--- config.mk ---
export PLATFORM = asap7
export DESIGN_NAME = seg_scan_driver
export DESIGN_NICKNAME = d
export VERILOG_FILES = /design/src/rtl/seg_pkg.sv /design/src/rtl/bcd_to_seg.sv /design/src/rtl/seg_scan_driver.sv
export SDC_FILE = /design/constraint.sdc
export NUM_CORES = 1
export LEC_CHECK = 0
export ABC_AREA = 1
export ABC_CLOCK_PERIOD_IN_PS = 325
export BUFFER_PORTS_ARGS = -buffer_cell BUFx2_ASAP7_75t_R
export CAP_MARGIN = 30
export CORE_ASPECT_RATIO = 0.7
export CORE_MARGIN = 1.2
export CORE_UTILIZATION = 45
export CORNER = TC
export CTS_CLUSTER_DIAMETER = 50
export DETAILED_ROUTE_END_ITERATION = 10
export PLACE_DENSITY = 0.65
export SETUP_SLACK_MARGIN = 50.0
export SYNTH_ARGS = -nofsm -noshare
export SYNTH_HDL_FRONTEND = slang
export SYNTH_SLANG_ARGS = --single-unit
--- constraint.sdc ---
# times in ps, capacitances in fF
create_clock -name clk -period 325 [get_ports clk]
set_input_delay 0 -clock clk [delete_from_list [all_inputs] [get_ports clk]]
set_output_delay 0 -clock clk [all_outputs]
set_load 3 [all_outputs]
--- src/rtl/seg_pkg.sv ---
// Shared constants for the stopwatch display path: segment width, active-low
// glyph codes {g,f,e,d,c,b,a}, and the BCD-to-glyph lookup.
package seg_pkg;

    localparam int SEG_W = 7;

    localparam logic [SEG_W-1:0] SEG_0     = 7'h40;
    localparam logic [SEG_W-1:0] SEG_1     = 7'h79;
    localparam logic [SEG_W-1:0] SEG_2     = 7'h24;
    localparam logic [SEG_W-1:0] SEG_3     = 7'h30;
    localparam logic [SEG_W-1:0] SEG_4     = 7'h19;
    localparam logic [SEG_W-1:0] SEG_5     = 7'h12;
    localparam logic [SEG_W-1:0] SEG_6     = 7'h02;
    localparam logic [SEG_W-1:0] SEG_7     = 7'h78;
    localparam logic [SEG_W-1:0] SEG_8     = 7'h00;
    localparam logic [SEG_W-1:0] SEG_9     = 7'h10;
    localparam logic [SEG_W-1:0] SEG_DASH  = 7'h3F;
    localparam logic [SEG_W-1:0] SEG_BLANK = 7'h7F;

    // Codes 10-15 are not valid BCD and render as a lone dash.
    function automatic logic [SEG_W-1:0] bcd2seg(input logic [3:0] bcd);
        logic [SEG_W-1:0] glyph;
        case (bcd)
            4'd0:    glyph = SEG_0;
            4'd1:    glyph = SEG_1;
            4'd2:    glyph = SEG_2;
            4'd3:    glyph = SEG_3;
            4'd4:    glyph = SEG_4;
            4'd5:    glyph = SEG_5;
            4'd6:    glyph = SEG_6;
            4'd7:    glyph = SEG_7;
            4'd8:    glyph = SEG_8;
            4'd9:    glyph = SEG_9;
            default: glyph = SEG_DASH;
        endcase
        return glyph;
    endfunction

endpackage

--- src/rtl/bcd_to_seg.sv ---
// Combinational BCD digit to active-low 7-segment glyph decoder.
module bcd_to_seg
    import seg_pkg::*;
(
    input  logic [3:0]       bcd,
    output logic [SEG_W-1:0] seg
);

    assign seg = bcd2seg(bcd);

endmodule

--- src/rtl/seg_scan_driver.sv ---
// Time-multiplexed common-anode 7-segment scanner with a once-per-frame digit snapshot.
// Optional build macro LEADING_ZERO_BLANK_EN blanks leading zero digits (digit 0 always shown).
module seg_scan_driver
    import seg_pkg::*;
#(
    parameter int DIGITS      = 4,
    parameter int REFRESH_DIV = 100000
) (
    input  logic                clk,
    input  logic                rst_n,
    input  logic [4*DIGITS-1:0] digits,
    input  logic [DIGITS-1:0]   dp_mask,
    output logic [DIGITS-1:0]   an,
    output logic [SEG_W-1:0]    seg,
    output logic                dp,
    output logic                frame_tick
);

    localparam int CNT_W = $clog2(REFRESH_DIV);
    localparam int IDX_W = $clog2(DIGITS);
    localparam logic [CNT_W-1:0] PRESC_LAST = CNT_W'(REFRESH_DIV - 1);
    localparam logic [IDX_W-1:0] IDX_LAST   = IDX_W'(DIGITS - 1);

    logic [CNT_W-1:0] presc_reg;
    logic [IDX_W-1:0] idx_reg;
    logic [3:0]       shadow_reg [DIGITS];
    logic [DIGITS-1:0] shadow_dp_reg;

    logic [DIGITS-1:0] an_reg;
    logic [SEG_W-1:0]  seg_reg;
    logic              dp_reg;
    logic              frame_tick_reg;

    logic              slot_tick;
    logic              frame_wrap;
    logic [3:0]        cur_digit;
    logic [SEG_W-1:0]  cur_glyph;
    logic              blank_cur;

    assign slot_tick  = (presc_reg == PRESC_LAST);
    assign frame_wrap = slot_tick && (idx_reg == IDX_LAST);

    always_ff @(posedge clk or negedge rst_n) begin
        if (!rst_n) begin
            presc_reg     <= '0;
            idx_reg       <= '0;
            shadow_dp_reg <= '0;
            for (int i = 0; i < DIGITS; i++) begin
                shadow_reg[i] <= '0;
            end
        end else begin
            presc_reg <= slot_tick ? '0 : presc_reg + CNT_W'(1);
            if (slot_tick) begin
                idx_reg <= (idx_reg == IDX_LAST) ? '0 : idx_reg + IDX_W'(1);
            end
            // Snapshot only at the frame boundary so a counter carry never tears a frame.
            if (frame_wrap) begin
                shadow_dp_reg <= dp_mask;
                for (int i = 0; i < DIGITS; i++) begin
                    shadow_reg[i] <= digits[4*i +: 4];
                end
            end
        end
    end

    assign cur_digit = shadow_reg[idx_reg];

    bcd_to_seg u_bcd_to_seg (
        .bcd (cur_digit),
        .seg (cur_glyph)
    );

`ifdef LEADING_ZERO_BLANK_EN
    // lead_zero[i]: digit i and every more significant digit are zero.
    logic [DIGITS-1:0] lead_zero;

    assign lead_zero[DIGITS-1] = (shadow_reg[DIGITS-1] == 4'd0);
    for (genvar gi = 0; gi < DIGITS - 1; gi++) begin : g_lead_zero
        assign lead_zero[gi] = (shadow_reg[gi] == 4'd0) && lead_zero[gi+1];
    end

    assign blank_cur = (idx_reg != '0) && lead_zero[idx_reg];
`else
    assign blank_cur = 1'b0;
`endif

    always_ff @(posedge clk or negedge rst_n) begin
        if (!rst_n) begin
            an_reg         <= '1;
            seg_reg        <= SEG_BLANK;
            dp_reg         <= 1'b1;
            frame_tick_reg <= 1'b0;
        end else begin
            an_reg         <= ~(DIGITS'(1) << idx_reg);
            seg_reg        <= blank_cur ? SEG_BLANK : cur_glyph;
            dp_reg         <= ~shadow_dp_reg[idx_reg];
            frame_tick_reg <= frame_wrap;
        end
    end

    assign an         = an_reg;
    assign seg        = seg_reg;
    assign dp         = dp_reg;
    assign frame_tick = frame_tick_reg;

endmodule
==> results of run 1 <==
==> metrics by stage <==
stage	cell area [µm²]	utilization (%)	total power [µW]	hold WS (ps)
2_1_floorplan	51.5	-	147	-26.7
3_3_place_gp	54.1	52.0	156	27.4
3_5_place_dp	54.1	52.0	157	27.6
4_1_cts	60.0	57.7	272	6.26
5_1_grt	60.4	58.1	279	5.27
6_report	60.4	58.1	269	8.15
==> cells in the final DEF (no fill, tap or decap) <==
cell type      n
BUFx4          5
OA211x2        1
INVx1         54
AND2x4         1
BUFx8          1
BUFx6f         3
DFFASRHQNx1   52
NAND2x2       17
TIEHIx1       52
NOR2x1        37
NAND2x1       34
BUFx3          9
AND4x1         2
NOR3x1         1
NOR3x2         1
OAI21x1       38
NOR2x2         9
AO22x2         1
OR3x1          1
BUFx2        101
INVx3          2
AOI22x1        2
NAND3x1       23
AO21x1         2
XOR2x2        11
INVx2          5
OA21x2         2
AND2x2         4
INVx5          3
AND3x1        12
AOI21x1       10
==> kinds of logic after synthesis <==
logic type / Yosys count
buffers and inverters: 75
flip-flops: 52
XOR/XNOR: 11
AND/OR/NAND/NOR: 141
other: 1
AO/OA/AOI/OAI: 56
==> layout make-up <==
cell class / count / share of cell area [%]
Clock buffer: 6 / 1.13
Tap cell: 62 / 2.99
Inverter: 62 / 4.85
Clock inverter: 2 / 0.289
Sequential cell: 52 / 32.6
Timing Repair Buffer: 113 / 14.2
Multi-Input combinational cell: 209 / 40.2
Tie cell: 52 / 3.76
==> power by group through the flow <==
stage	logic, µW	registers (µW)	clock network (µW)
3_5_place_dp	13.8	143	0
2_1_floorplan	3.96	143	0
4_1_cts	26.5	138	108
3_3_place_gp	13.7	143	0
6_report	26.9	138	104
5_1_grt	28.6	138	113
==> routing by layer <==
layer  vias up  share of wire [%]  track usage [%]  wire, µm
M7           -                  0                0         0
M6           0                  0                0         0
M5           0                2.3             1.90        20
M4          19                8.5             2.01        74
M3         164                 43             11.6       373
M2        1737                 46             18.1       406
M1        1299                  -                -         -
==> worst min path at each step <==
stage / start / slack, ps / to
4_1_cts: digits[3] / 6 / shadow_reg[15]
6_report: digits[3] / 8 / shadow_reg[15]
2_1_floorplan: rst_n / -27 / an[0]
3_3_place_gp: digits[5] / 27 / shadow_reg[9]
3_5_place_dp: digits[2] / 28 / shadow_reg[14]
5_1_grt: digits[3] / 5 / shadow_reg[15]
==> worst reg2reg max path, stage by stage, from the launching register on <==
cell and delay, ps:
DFFASRHQNx1 79, NOR2x1 30, NAND3x1 34, INVx1 30, NAND2x2 42, OAI21x1 27, NAND2x2 16
==> what timing repair did <==
item / 4_1_cts / 5_1_grt
gates resized for setup: 1 / 1
hold buffers: 67 / 0
gates cloned: 1 / 0
endpoints found under the hold margin: 52 / 0
pin swaps: 0 / 1
setup endpoints to repair: 21 / 22
setup buffers: 0 / 5
==> results.cfg, run 1 <==
[floorplanning]
die_x_um = 14.9
start_util_pct = 47.4
core_um2 = 104
io_pins = 35
row_count = 31
die_h_um = 11.2
design.die.area_um2 = 166

[logic_synthesis]
avgSynthCellArea_um2 = 0.147
ys_top_cells_by_count = INVx1 (54), DFFASRHQNx1 (52), OAI21x1 (38)
synth_top_area_share_pct = 40.0
synth_xor_area_share_pct = 3.58
ys_seq_area_share_pct = 40.0
synthSimpleGateAreaFrac_pct = 32.1
synth.most_common_cell = INVx1
synth_compound_area_share_pct = 13.3
yosysTopAreaCell = DFFASRHQNx1
netlist_top_cells_area = DFFASRHQNx1 (40%), OAI21x1 (9.0%), NAND3x1 (7.5%), NOR2x1 (6.6%), NAND2x1 (6.0%)
ys.flop_type = DFFASRHQNx1
ys_warn_count = 1
async_flop_share_pct = 100
syn_inst = 336
synth-seq-cells = 52
synth_comb_area_leader = simple AND/OR/NAND/NOR gates
ys_types = 30
synth_fa_ha_area_share_pct = 0
synth_area_um2 = 49.3

[final_layout]
n_fill_cell = 586
drive_gt1_share_pct = 35.5
multiInputGateArea_um2 = 24.3
largest_reg_flops = 17
finalNonFillerCells = 558
fin_nets = 517
syn2layout_area_growth_pct = 22.6
diodes = 0
seq_area_um2 = 19.7

[worst_setup_path]
crit_top_cell = NAND2x2
start_kind = flip-flop
required_ps = 367
r2r_slack_ps = 50
cp_max_fo = 11
arrival_ps = 317
crit_slowest_cell = DFFASRHQNx1
worstSetupPathType = flip-flop to flip-flop
crit_family = simple AND/OR/NAND/NOR gates
worst_path_largest_cell_delay_ps = 79
rr_startpoint = presc_reg[10]
reg2reg_to = shadow_reg[8]
crit_cells = 6
cp-end-kind = flip-flop
cp-startpoint = presc_reg[10]
cp-endpoint = shadow_reg[8]
critical_path.cell_chain = NOR2x1 > NAND3x1 > INVx1 > NAND2x2 > OAI21x1 > NAND2x2
path_buf_inv = 1
r2r_cells = 6

[cts]
cts_sinks = 52
clk_latency_ps = 60
clkTransAtPathRegs_ps = 31
clockBufferDepth = 2
cts_max_level = 2
cts_root_buffer = BUFx4
numCtsBuffers = 5
cts_tree = done

[routing]
viasPerCell = 5.77
first_iter_violations = 93
routed_wl_um = 875
drtAntennaViolNets = 0
routedWlPerCell_um = 1.57
vias = 3219
route.detailed.drc = 0
drt_first_pass_iters = 4

[timing]
worst-slew-pin-transition_ps = 107
tns_ps = 0
fmax_mhz = 3640
fin_worst_skew_ps = 4.25
period_minus_slack_ps = 275
rsz0062_at_grt = yes
drv_slew = 0
finalSetupViolCount = 0
timing.final.crit_share_pct = 84.5
hold_viol_final = 0
worst_slack_ps = 50.5
maxSlewHeadroom_pct = 66.5

[power]
swShare_pct = 28.2
ir_drop_uv = 1560
p_int_uw = 193
pwr-share-seq_pct = 51.3
powerDensity_nw_per_um2 = 4450
power_switching_uw = 75.9
power_frac_clock_pct = 38.7
p_comb_share_pct = 10.0
p_leak_uw = 0.0505

[worst_hold_path]
hold_path.class = primary input to flip-flop
hold_depth = 6

[global_routing]
grt_pass1_wl_um = 1460
grt_overflow = 0
grtUsageTotal_pct = 6.86
grt_pass1_vias = 3014
grt_max_degree = 24

[run]
max-cap-violations = 0

[place]
preCtsSetupSlack_ps = 37.4
dp_hpwl_um = 607
place_congestion = 0.560
dp.cells = 477
port_buffers = 34

[run_status]
status = completed
(Power assumes the default switching activity.)
==> run 2: changes to the inputs <==
- ABC_CLOCK_PERIOD_IN_PS: 325 -> 260
- clock period: 325 -> 260 ps (I/O delays scaled with it)
==> results.cfg, run 2 (same netlist as run 1, synthesis figures left out) <==
[routing]
routed_wl_um = 889
drtAntennaViolNets = 0
vias = 3323
route.detailed.drc = 0
m3_length_um = 398
first_iter_violations = 42
m4_length_um = 62
wl_m2_um = 408
routedWlPerCell_um = 1.51
viasPerCell = 5.64
drt_first_pass_iters = 2
top_layer_used = M5

[cts]
cts_sinks = 52
cts_max_level = 2
clockBufferDepth = 2
clk_latency_ps = 58
clkTransAtPathRegs_ps = 27
numCtsBuffers = 5
cts_tree = done
cts_root_buffer = BUFx4

[floorplanning]
die_x_um = 14.9
design.die.area_um2 = 166
row_count = 31
io_pins = 35
start_util_pct = 47.4
core_um2 = 104
die_h_um = 11.2

[worst_setup_path]
r2r_slack_ps = 11
worstSetupPathType = flip-flop to flip-flop
required_ps = 302
crit_family = simple AND/OR/NAND/NOR gates
crit_top_cell = NOR2x2
cp-end-kind = flip-flop
critical_path.cell_chain = BUFx10 > BUFx12f > NAND2x2 > AOI21x1 > NOR2x2 > NOR2x2 > NOR2x1 > INVx1 > OAI21x1
arrival_ps = 291
path_buf_inv = 3
start_kind = flip-flop
reg2reg_to = seg[1]
worst_path_largest_cell_delay_ps = 68
cp-startpoint = idx_reg[0]
r2r_cells = 9
cp_max_fo = 6
crit_slowest_cell = DFFASRHQNx1
rr_startpoint = idx_reg[0]

[final_layout]
final_common_cell = BUFx2
diodes = 0
syn2layout_area_growth_pct = 32.5
largest_reg_flops = 17
final_cell_mix = BUFx2 (98), DFFASRHQNx1 (52), TIEHIx1 (52)
fin_nets = 548
drive_gt1_share_pct = 42.1
finalNonFillerCells = 589

[power]
p_int_uw = 244
powerDensity_nw_per_um2 = 5090
pwr-share-seq_pct = 51.9
p_comb_share_pct = 10.1
power_switching_uw = 88.1
swShare_pct = 26.5
ir_drop_uv = 2250
p_leak_uw = 0.0630
power_frac_clock_pct = 38.1

[timing]
period_minus_slack_ps = 249
tns_ps = 0
worst-slew-pin-transition_ps = 131
whs_ps = 2.93
timing.final.crit_share_pct = 95.9
hold_viol_final = 0
fmax_mhz = 4010
fin_worst_skew_ps = 3.86
rsz0062_at_grt = yes
drv_slew = 0
maxSlewHeadroom_pct = 58.9
finalSetupViolCount = 0

[global_routing]
grt_pass1_vias = 3103
grt_overflow = 0
grtUsageTotal_pct = 6.75
grt_max_degree = 25
grt_pass1_wl_um = 1470

[place]
port_buffers = 34
dp_hpwl_um = 642
place_congestion = 0.557
dp.cells = 500

[worst_hold_path]
hp-start = digits[9]
hold_path.class = primary input to flip-flop
hold_depth = 5
whs_endpoint = shadow_reg[5]

[run]
max-cap-violations = 0

[run_status]
status = completed
-- run 2: how the worst max path moves through the flow --
stage                               end  cells past startpoint
after floorplan           presc_reg[16]                      7
after global placement           seg[3]                      8
after detailed placement         seg[3]                      8
after CTS                        seg[3]                      8
after global routing             seg[3]                      8
final                            seg[1]                      9
-- run 2: metrics by stage --
stage / power (µW) / setup WS, ps / util, % / cell area, µm²
floorplan: 183 / 10.3 / - / 51.9
global placement: 196 / 1.58 / 54.4 / 56.5
detailed placement: 196 / -2.68 / 54.4 / 56.5
CTS: 335 / 10.7 / 61.6 / 64.0
global route: 343 / -0.884 / 62.8 / 65.3
finish: 333 / 10.6 / 62.8 / 65.3
-- run 2: power groups by stage --
| stage | clock [µW] | sequential (µW) | combinational [µW] |
|---|---|---|---|
| 3_3_place_gp | 0 | 178 | 17.5 |
| 2_1_floorplan | 0 | 178 | 4.94 |
| 4_1_cts | 129 | 172 | 32.9 |
| 3_5_place_dp | 0 | 178 | 17.6 |
| 5_1_grt | 135 | 172 | 35.6 |
| 6_report | 127 | 173 | 33.5 |
-- run 2: final cells by class --
cell class	instances	area (µm²)
sequential	52	19.7
fill	522	38.7
timing repair buffer	145	12.6
multi-input combinational	208	25.0
inverter	62	3.06
tap	62	1.81
clock buffer	8	0.831
tie	52	2.27
-- run 2: per-layer routing --
| layer | vias to the layer above | track usage, % |
|---|---|---|
| M5 | 0 | 1.49 |
| M6 | 0 | 0 |
| M4 | 18 | 1.59 |
| M1 | 1358 | - |
| M3 | 133 | 12.2 |
| M2 | 1814 | 17.6 |
| M7 | - | 0 |
-- run 2: worst min-delay path, cell delays in order --
cell	delay (ps)
BUFx2	15
BUFx2	17
BUFx2	18
NAND3x1	18
NAND2x2	9
-- run 2: repair_timing --
action                                  CTS  global route
gates cloned                              1             1
endpoints found under the setup margin   44            44
endpoints found under the hold margin    44             0
hold buffers                             62             0
resized for setup                        17            18
setup buffers                            13             4
pin swaps                                13            14
==> run 3: changes to the inputs <==
- CORE_UTILIZATION: 45 -> 55
- PLACE_DENSITY: 0.65 -> 0.76
==> results.cfg, run 3 (same netlist as run 1, synthesis figures left out) <==
[power]
powerDensity_nw_per_um2 = 5110
p_leak_uw = 0.0648
power_frac_clock_pct = 38.7
fin_total_pwr_uw = 337
pwr-share-seq_pct = 51.2
power_switching_uw = 90.9
p_int_uw = 246
ir_drop_uv = 3710
p_comb_share_pct = 10.1
swShare_pct = 27.0

[worst_setup_path]
required_ps = 302
reg2reg_to = shadow_reg[4]
cp-end-kind = flip-flop
r2r_cells = 8
start_kind = flip-flop
arrival_ps = 301
r2r_slack_ps = 0.3
rr_startpoint = presc_reg[8]
cp_max_fo = 7
worstSetupPathType = flip-flop to flip-flop

[timing]
tns_ps = 0
hold_viol_final = 0
timing.final.crit_share_pct = 99.9
maxSlewHeadroom_pct = 69.5
period_minus_slack_ps = 260
rsz0062_at_grt = yes
fmax_mhz = 3850
fin_worst_skew_ps = 4.45
worst-slew-pin-transition_ps = 97.6
whs_ps = 1.44
drv_slew = 0
finalSetupViolCount = 0

[final_layout]
final_common_cell = BUFx2
final_cell_mix = BUFx2 (98), DFFASRHQNx1 (52), TIEHIx1 (52)
drive_gt1_share_pct = 43.7
finalNonFillerCells = 592
diodes = 0
fin_nets = 557
syn2layout_area_growth_pct = 33.7
largest_reg_flops = 17

[floorplanning]
start_util_pct = 58.1
io_pins = 35
core_um2 = 84.9
die_x_um = 13.7
design.die.area_um2 = 142
row_count = 28
die_h_um = 10.3

[cts]
cts_max_level = 2
clkTransAtPathRegs_ps = 29
cts_tree = done
clk_latency_ps = 58
clockBufferDepth = 2
cts_sinks = 52
numCtsBuffers = 5
cts_root_buffer = BUFx4

[global_routing]
grtUsagem3_pct = 15.1
grtUsageTotal_pct = 8.09
grt_pass1_vias = 3153
grt_overflow = 0
busiest_layer = M2
grt_use_m4_pct = 2.26
grt_max_degree = 36
grt_pass1_wl_um = 1520
m2_usage_pct = 20.7

[routing]
first_iter_violations = 99
routed_wl_um = 902
drt_first_pass_iters = 2
drtAntennaViolNets = 0
viasPerCell = 5.87
vias = 3477
route.detailed.drc = 0
routedWlPerCell_um = 1.52

[place]
dp_hpwl_um = 630
place_congestion = 0.560
dp.cells = 492
port_buffers = 34

[run]
max-cap-violations = 0

[worst_hold_path]
hold_path.class = primary input to asynchronous set/reset pin

[run_status]
status = completed
## run 3: power groups by stage
stage	Combinational [µW]	Clock (µW)	Sequential, µW
global placement	17.5	0	178
floorplan	4.94	0	178
global route	36.3	137	172
detailed placement	17.7	0	178
finish	34.1	131	172
CTS	33.2	132	172
## run 3: metrics by stage
| stage | instance area (µm²) | setup slack (ps) | util, % |
|---|---|---|---|
| after global routing | 65.9 | -6.31 | 77.6 |
| final | 65.9 | 0.347 | 77.6 |
| after floorplan | 51.9 | 10.3 | - |
| after detailed placement | 56.4 | -6.61 | 66.4 |
| after global placement | 56.4 | 1.36 | 66.4 |
| after CTS | 64.3 | 5.26 | 75.7 |
## run 3: final cells by class
class	count	area, µm²
Clock buffer	7	0.787
Tie cell	52	2.27
Inverter	62	3.13
Fill cell	392	19.0
Clock inverter	1	0.0729
Sequential cell	52	19.7
Tap cell	56	1.63
Multi-Input combinational cell	208	25.0
Timing Repair Buffer	154	13.3
## run 3: worst max-delay path, cell delays in order (launching register included)
cell and delay [ps]:
DFFASRHQNx1 73, INVx2 17, NOR2x1 14, NAND3x1 26
INVx1 23, NAND2x2 31, BUFx6f 29, OAI21x1 14
NAND2x2 12
## run 3: worst max-delay path by stage
stage	start	endpoint	slack (ps)	cells after the start
global placement	idx_reg[0]	seg[3]	1	8
global route	presc_reg[16]	shadow_reg[4]	-6	9
CTS	idx_reg[0]	seg[3]	5	8
finish	presc_reg[8]	shadow_reg[4]	0.3	8
detailed placement	idx_reg[0]	seg[3]	-7	8
floorplan	presc_reg[0]	presc_reg[16]	10	7
## run 3: what timing repair did
item | in CTS | in global routing
endpoints found under the hold margin | 37 | 0
setup buffers | 20 | 8
cloned | 0 | 1
resized for setup | 11 | 19
pin swaps | 16 | 19
endpoints found under the setup margin | 44 | 44
hold buffers | 63 | 0
## run 3: routing by layer
layer	routed length, µm	vias to the layer above
M1	-	1377
M2	377	1916
M3	431	170
M4	79	14
M5	15	0
M6	0	0
M7	0	-
